==> src/rtl/spi_master_if.sv <==
// rtl/spi_master_if.sv - request/data and SPI pin bundle for spi_master
// Ports:
//   en_transit  transfer request (sampled by the master only while idle)
//   data[7:0]   byte to send, captured when the transfer starts
//   sck         SPI clock, mode 0 (idle low)
//   mosi        serial data out, MSB first
//   cs          active-low chip select
//   busy        high whenever the master is not idle
// Modports: master = the spi_master block, slave = the requester / pin observer.
interface spi_master_if;
  logic       en_transit;
  logic [7:0] data;
  logic       sck;
  logic       mosi;
  logic       cs;
  logic       busy;

  modport master (
    input  en_transit,
    input  data,
    output sck,
    output mosi,
    output cs,
    output busy
  );

  modport slave (
    output en_transit,
    output data,
    input  sck,
    input  mosi,
    input  cs,
    input  busy
  );
endinterface

==> src/rtl/spi_master.sv <==
// rtl/spi_master.sv - single-byte SPI mode-0 master with programmable SCK divider
// Parameters:
//   CLK_DIV  SCK half-period in clk cycles (1..255)
// Ports:
//   clk      system clock, all state changes on the rising edge
//   reset    asynchronous active-low reset, aborts any transfer
//   bus      spi_master_if.master: en_transit/data in, sck/mosi/cs/busy out
// Every output is a flop; nothing combinational reaches the pins.
module spi_master #(
  parameter int CLK_DIV = 1
) (
  input  logic          clk,
  input  logic          reset,
  spi_master_if.master  bus
);

  localparam logic [7:0] DIV_MAX = 8'(CLK_DIV - 1);

  typedef enum logic [1:0] {
    IDLE,
    TRANSFER,
    DONE
  } state_t;

  state_t     state_q, state_d;
  logic [7:0] shreg_q, shreg_d;
  logic [2:0] bitcnt_q, bitcnt_d;
  logic [7:0] div_q, div_d;
  logic       sck_q, sck_d;
  logic       mosi_q, mosi_d;
  logic       cs_q, cs_d;
  logic       busy_q, busy_d;

  always_ff @(posedge clk or negedge reset) begin
    if (!reset) begin
      state_q  <= IDLE;
      shreg_q  <= 8'd0;
      bitcnt_q <= 3'd0;
      div_q    <= 8'd0;
      sck_q    <= 1'b0;
      mosi_q   <= 1'b0;
      cs_q     <= 1'b1;
      busy_q   <= 1'b0;
    end else begin
      state_q  <= state_d;
      shreg_q  <= shreg_d;
      bitcnt_q <= bitcnt_d;
      div_q    <= div_d;
      sck_q    <= sck_d;
      mosi_q   <= mosi_d;
      cs_q     <= cs_d;
      busy_q   <= busy_d;
    end
  end

  always_comb begin
    state_d  = state_q;
    shreg_d  = shreg_q;
    bitcnt_d = bitcnt_q;
    div_d    = div_q;
    sck_d    = sck_q;
    mosi_d   = mosi_q;
    cs_d     = cs_q;
    busy_d   = busy_q;
    case (state_q)
      IDLE: begin
        cs_d   = 1'b1;
        sck_d  = 1'b0;
        mosi_d = 1'b0;
        busy_d = 1'b0;
        if (bus.en_transit) begin
          shreg_d  = bus.data;
          mosi_d   = bus.data[7];
          cs_d     = 1'b0;
          busy_d   = 1'b1;
          bitcnt_d = 3'd0;
          div_d    = 8'd0;
          state_d  = TRANSFER;
        end
      end
      TRANSFER: begin
        if (div_q == DIV_MAX) begin
          div_d = 8'd0;
          sck_d = ~sck_q;
          // sck_q high means this toggle is a falling edge: advance the data bit
          if (sck_q) begin
            if (bitcnt_q == 3'd7) begin
              state_d = DONE;
            end else begin
              // Rotate rather than shift so the register keeps every bit live;
              // bit 6 is always the next bit to present.
              mosi_d   = shreg_q[6];
              shreg_d  = {shreg_q[6:0], shreg_q[7]};
              bitcnt_d = bitcnt_q + 3'd1;
            end
          end
        end else begin
          div_d = div_q + 8'd1;
        end
      end
      DONE: begin
        // Hold cs low one more half-period after the last falling edge
        if (div_q == DIV_MAX) begin
          div_d   = 8'd0;
          cs_d    = 1'b1;
          mosi_d  = 1'b0;
          busy_d  = 1'b0;
          state_d = IDLE;
        end else begin
          div_d = div_q + 8'd1;
        end
      end
      default: begin
        state_d = IDLE;
      end
    endcase
  end

  assign bus.sck  = sck_q;
  assign bus.mosi = mosi_q;
  assign bus.cs   = cs_q;
  assign bus.busy = busy_q;

endmodule

==> src/flat_wrapper.sv <==
// flat-port wrapper written by rule: the top's interface ports become plain ports
module spi_master_flat 
#(
  parameter int CLK_DIV = 1
)
  (clk, reset, bus_en_transit, bus_data, bus_sck, bus_mosi, bus_cs, bus_busy);
  spi_master_if bus_i ();
  input  logic clk;
  input  logic reset;
  input wire logic [$bits(bus_i.en_transit)-1:0] bus_en_transit;
  input wire logic [$bits(bus_i.data)-1:0] bus_data;
  output wire logic [$bits(bus_i.sck)-1:0] bus_sck;
  output wire logic [$bits(bus_i.mosi)-1:0] bus_mosi;
  output wire logic [$bits(bus_i.cs)-1:0] bus_cs;
  output wire logic [$bits(bus_i.busy)-1:0] bus_busy;
  assign bus_i.en_transit = bus_en_transit;
  assign bus_i.data = bus_data;
  assign bus_sck = bus_i.sck;
  assign bus_mosi = bus_i.mosi;
  assign bus_cs = bus_i.cs;
  assign bus_busy = bus_i.busy;
  spi_master #(.CLK_DIV(CLK_DIV)) u_core (.clk(clk), .reset(reset), .bus(bus_i));
endmodule
==> config.mk <==
export PLATFORM = ihp-sg13g2
export DESIGN_NAME = spi_master_flat
export DESIGN_NICKNAME = d
export VERILOG_FILES = /design/src/rtl/spi_master_if.sv /design/src/rtl/spi_master.sv /design/src/flat_wrapper.sv
export SDC_FILE = /design/constraint.sdc
export NUM_CORES = 1
export LEC_CHECK = 0
export ABC_CLOCK_PERIOD_IN_PS = 1400
export BUFFER_PORTS_ARGS = -buffer_cell sg13g2_buf_2
export CAP_MARGIN = 20
export CORE_AREA = 22 22 88 104
export DETAILED_ROUTE_END_ITERATION = 12
export DIE_AREA = 0 0 110 126
export PLACE_DENSITY_LB_ADDON = 0.05
export SLEW_MARGIN = 20
export SYNTH_ARGS = -nofsm -noshare
export SYNTH_HDL_FRONTEND = slang
export SYNTH_SLANG_ARGS = --single-unit
export TNS_END_PERCENT = 50
==> constraint.sdc <==
create_clock -name clk -period 1.4 [get_ports clk]
set_clock_uncertainty 0.15 [all_clocks]
set_input_delay 0 -clock clk [delete_from_list [all_inputs] [get_ports clk]]
set_output_delay 0 -clock clk [all_outputs]
set_load 0.01 [all_outputs]
## Word-level counts from Yosys, hierarchy flattened

Cells that the tools add are included.

- Register bits after elaboration: 25
- Bits in latches: 0
- Memory bits (writable): 0
- Memory bits (read-only): 0
- Input port bits: 11
- Output and inout port bits: 4
- Word-level logic and storage cells: 65
- Memories kept: 0

- Add/sub/neg operators: 2
- $mul: 0
- Div/mod/pow operators: 0
- Order comparisons: 0
- Equal/unequal tests: 9
- Shift-type cells: 0
- Muxes and demuxes: 32
- Bitwise operators: 1
- Reductions and logical operators: 13

Operator list:

| cell | number |
|---|---|
| $mux 8 | 6 |
| $pmux 8 s2 | 2 |
| $reduce_and 5->1 | 3 |
| $mux 3 | 4 |
| $mux 2 | 5 |
| $mux 1 | 9 |
| $add 8x1->8 const B | 1 |
| $logic_not 8->1 | 1 |
| $ne 2x1->1 const B | 4 |
| $pmux 1 s2 | 3 |
| $pmux 2 s3 | 1 |
| $pmux 3 s2 | 1 |
| $reduce_and 2->1 | 3 |
| $reduce_bool 2->1 | 3 |
| $ne 2x2->1 const B | 2 |
| $add 3x1->3 const B | 1 |
| $eq 3x3->1 const B | 1 |
| $pmux 1 s3 | 1 |
| $reduce_bool 3->1 | 1 |
| $eq 2x1->1 const B | 1 |
| $eq 2x2->1 const B | 1 |
| $logic_not 2->1 | 1 |
| $reduce_or 2->1 | 1 |
| $not 1->1 | 1 |

## Longest topological paths before layout

- Depth after elaboration: 5
- Depth in mapped cells: 6
- Gate-level depth less buffers: 4

## Worst setup path before layout

OpenSTA, ideal clock, no wires.

- Path kind: register -> register
- Start point: reg u_core.div_q[4]
- End point: reg u_core.shreg_q[0]
- Setup time: 0.122 ns
- Data arrival time: 1.030 ns
- Data required time: 1.128 ns
- Setup slack: 0.098 ns
- Cell stages (with the launch flop): 6
- Buffers on the path: 1
- Period minus slack after synthesis: 1.302 ns
- Path through: dfrbpq_1 -> buf_8 -> or4_2 -> or4_1 -> nand2_2 -> mux2_1

- Word-level cells in the longest chain between the ends: 3

Ends and longest elaborated chain:

| element | line | RTL |
|---|---|---|
| start, declared | spi_master.sv:28 | `logic [7:0] div_q, div_d;` |
| start signal, assigned | spi_master.sv:48 | `div_q <= div_d;` |
| $logic_not 8->1 | spi_master.sv:82 | `if (div_q == DIV_MAX) begin` |
| $ne 2x1->1 (no source line) | n/a |  |
| $reduce_and 5->1 (no source line) | n/a |  |
| end signal, assigned | spi_master.sv:46 | `shreg_q <= shreg_d;` |
| end, declared | spi_master.sv:26 | `logic [7:0] shreg_q, shreg_d;` |

No other way between the ends.
A chain may end at the register's enable or synchronous reset.

## Worst setup path in the final report

- Start point: reg u_core.div_q[2]
- End point: reg u_core.shreg_q[0]

The elaborated chain is that of the path after synthesis.

==> impl_metrics.yaml <==
grt:
  grt.total_usage: 0.05166
  grt_pass1_vias: 1309
  grt_antenna_before_repair: 0
  grt_max_degree: 9
  grt_pass1_wl_um: 7833
  grt-ovfl-total: 0
cells_and_area:
  antenna_cells: 0
  nets: 220
  register_area_sq_um: 1225
  area_growth_pct: 17.33
  final_cells: 210
  layout-drive-gt1-share: 0.1476
  post-route-util: 0.5978
  n_fill_cell: 279
  fin_area_sq_um: 3121
  multiInputGateArea_sq_um: 1216
sta:
  fanout_violations: 0
  tns_ps: 0
  tightest_slew_ps: 229.3
  slew_viol_final: 0
  setup_viol: 0
  final_hold_viol_count: 0
  max_freq_mhz: 750.2
  fin_crit_ps: 1333
  period_share: 0.9521
  grt_setup_unrepaired: "false"
  relSlewSlack: 0.9085
floorplanning:
  rows: 21
  die_x_um: 110
  dieArea_sq_um: 13860
  nWellTaps: 0
  die_h_um: 126
  start_util: 0.5096
  num_io_pins: 15
  core_sq_um: 5220
drt:
  metal4_length_um: 144
  routedWlPerCell_um: 22.82
  wl_metal3_um: 1868
  finalWirelength_um: 4792
  num_vias: 1297
  first_iter_violations: 50
  drcViolationCount: 0
  dr.pass1.iters: 4
  wl_metal2_um: 2775
  final_antenna_net_count: 0
  drt-vias-per-instance: 6.176
run:
  maxCapViolCount: 0
placed_design:
  postPlaceCellArea_sq_um: 2854
  placement.io_buffers: 14
  gp_congestion: 0.4803
  dp_hpwl_um: 3716
  dp_cells: 190
cts:
  clkTransAtPathRegs_ps: 50
  clock-sinks: 25
  clock-root-buffer: "buf_4"
  clockBufferDepth: 2
  cts.htree.levels: 2
  cts_tree: "done"
  clock_latency_ps: 200
  numCtsBuffers: 5
synth:
  syn_inst: 161
  ys_ff_latch: 25
  ys_types: 26
  synth_area_leaders: "dfrbpq_1 46%, o21ai_1 6.1%, mux2_1 5.5%"
  yosysSeqAreaShare: 0.4605
  yosysTopAreaCellShare: 0.4605
  syn_nets: 172
  syn-cell-area_sq_um: 2660
  yosys_warnings: 1
  synth_top_cell_by_area: "dfrbpq_1"
  avgSynthCellArea_sq_um: 16.52
power:
  p_per_area_nw_per_um2: 784.1
  p_leak_nw: 148.4
  peakVddDrop_mv: 9.554
hold_path:
  hold_path_class: "reg -> reg"
setup_path:
  cp.required_ps: 1340
  worstPathArrival_ps: 1270
  worstSetupPathType: "reg -> reg"
  worstSetupStartpointType: "flip-flop"
  worst_setup_path_end_kind: "flip-flop"
  crit_path_max_fanout: 8
run_status:
  status: "finished clean"
==> flip-flops by register name (all words and copies together), names as in the netlist <==
register / count
u_core.bitcnt_q: 3
u_core.bus.busy: 1
u_core.bus.cs: 1
u_core.bus.mosi: 1
u_core.bus.sck: 1
u_core.div_q: 8
u_core.shreg_q: 8
u_core.state_q: 2
==> worst paths after layout <==
path,from,endpoint,slack (ps),cells after the start
max,u_core.div_q[2],u_core.shreg_q[0],70,5
min,u_core.bus.busy,u_core.bus.busy,160,2
max reg2reg,u_core.div_q[2],u_core.shreg_q[0],70,5
min reg2reg,u_core.bus.busy,u_core.bus.busy,160,2
max in group asynchronous,reset,u_core.shreg_q[3],480,4
min in group asynchronous,reset,u_core.state_q[0],220,2
==> worst max-delay path: stages (launching register included) <==
cell      delay (ps)
dfrbpq_1         210
or4_2            260
or4_1            250
nand2_2           60
buf_4            130
mux2_1           170
==> cells by family (layout without fill, tap and decap cells) <==
logic type | after synthesis | count (layout) | share of synthesized area
muxes | 14 | 14 | 0.09959
AOI/OAI and AO/OA | 37 | 37 | 0.1446
and+or+nand+nor | 60 | 60 | 0.2128
buffers and inverters | 25 | 74 | 0.08254
DFF | 25 | 25 | 0.4605
==> per-layer routing <==
layer   share of wire  track usage  vias up
Metal4          0.030     0.001062        2
Metal3           0.39      0.07342       30
Metal2           0.58       0.1419      572
Metal5        0.00063            0        -
Metal1              -            -      693
==> synth_stat cells <==
library cell	number
nand3b_1	2
or4_2	2
and3_1	1
nand2_1	8
buf_8	4
a22oi_1	3
nand2_2	1
buf_1	4
inv_1	16
nand2b_1	2
and4_1	2
nand4_1	2
nand3_1	5
o21ai_1	18
mux2_1	8
and2_1	4
or4_1	1
nor2_1	12
buf_2	1
nor2b_1	4
nor4_1	6
dfrbpq_1	25
nor3_1	8
a221oi_1	8
mux2_2	6
a21oi_1	8
==> cells in the final DEF (no fill, tap or decap), types with 2 or more instances in the layout <==
master,n
dlygate4sd3_1,10
nand2_1,8
or4_2,2
a22oi_1,3
nor2_1,12
nor2b_1,4
buf_2,15
nand3b_1,2
inv_1,19
a21oi_1,8
o21ai_1,18
dfrbpq_1,25
mux2_2,6
nand4_1,2
buf_4,6
nor4_1,6
a221oi_1,8
nand2b_1,2
buf_1,23
and2_1,4
mux2_1,8
and4_1,2
nor3_1,8
nand3_1,5
==> layout make-up <==
cell class,instances,area share
Inverter,16,0.02791
Clock buffer,5,0.02326
Timing Repair Buffer,50,0.1616
Multi-Input combinational cell,111,0.3895
Clock inverter,3,0.005233
Sequential cell,25,0.3924
==> where the power goes <==
| part | total [mW] | internal [mW] | switching [mW] |
|---|---|---|---|
| clock | 0.291 | 0.138 | 0.152 |
| sequential | 1.48 | 1.36 | 0.115 |
| combinational | 0.678 | 0.340 | 0.339 |
| total | 2.45 | 1.84 | 0.606 |
==> metrics by stage <==
step                      power (mW)  worst slack (ps)  hold slack [ps]
after detailed placement       2.151             50.34            70.13
final                          2.447             67.00            155.3
after global routing           2.587             8.534            184.1
after CTS                      2.457             39.34            159.1
after floorplan                1.992             98.39           -52.99
after global placement         2.127             88.63            62.63
==> repair_timing <==
item                       in CTS  in global routing
hold endpoints to repair       21                  0
gates resized for setup         0                  0
hold buffers                   10                  0
setup endpoints to repair       0                  7
setup buffers                   0                  2
Note: power is estimated with default switching activity, not from simulation.
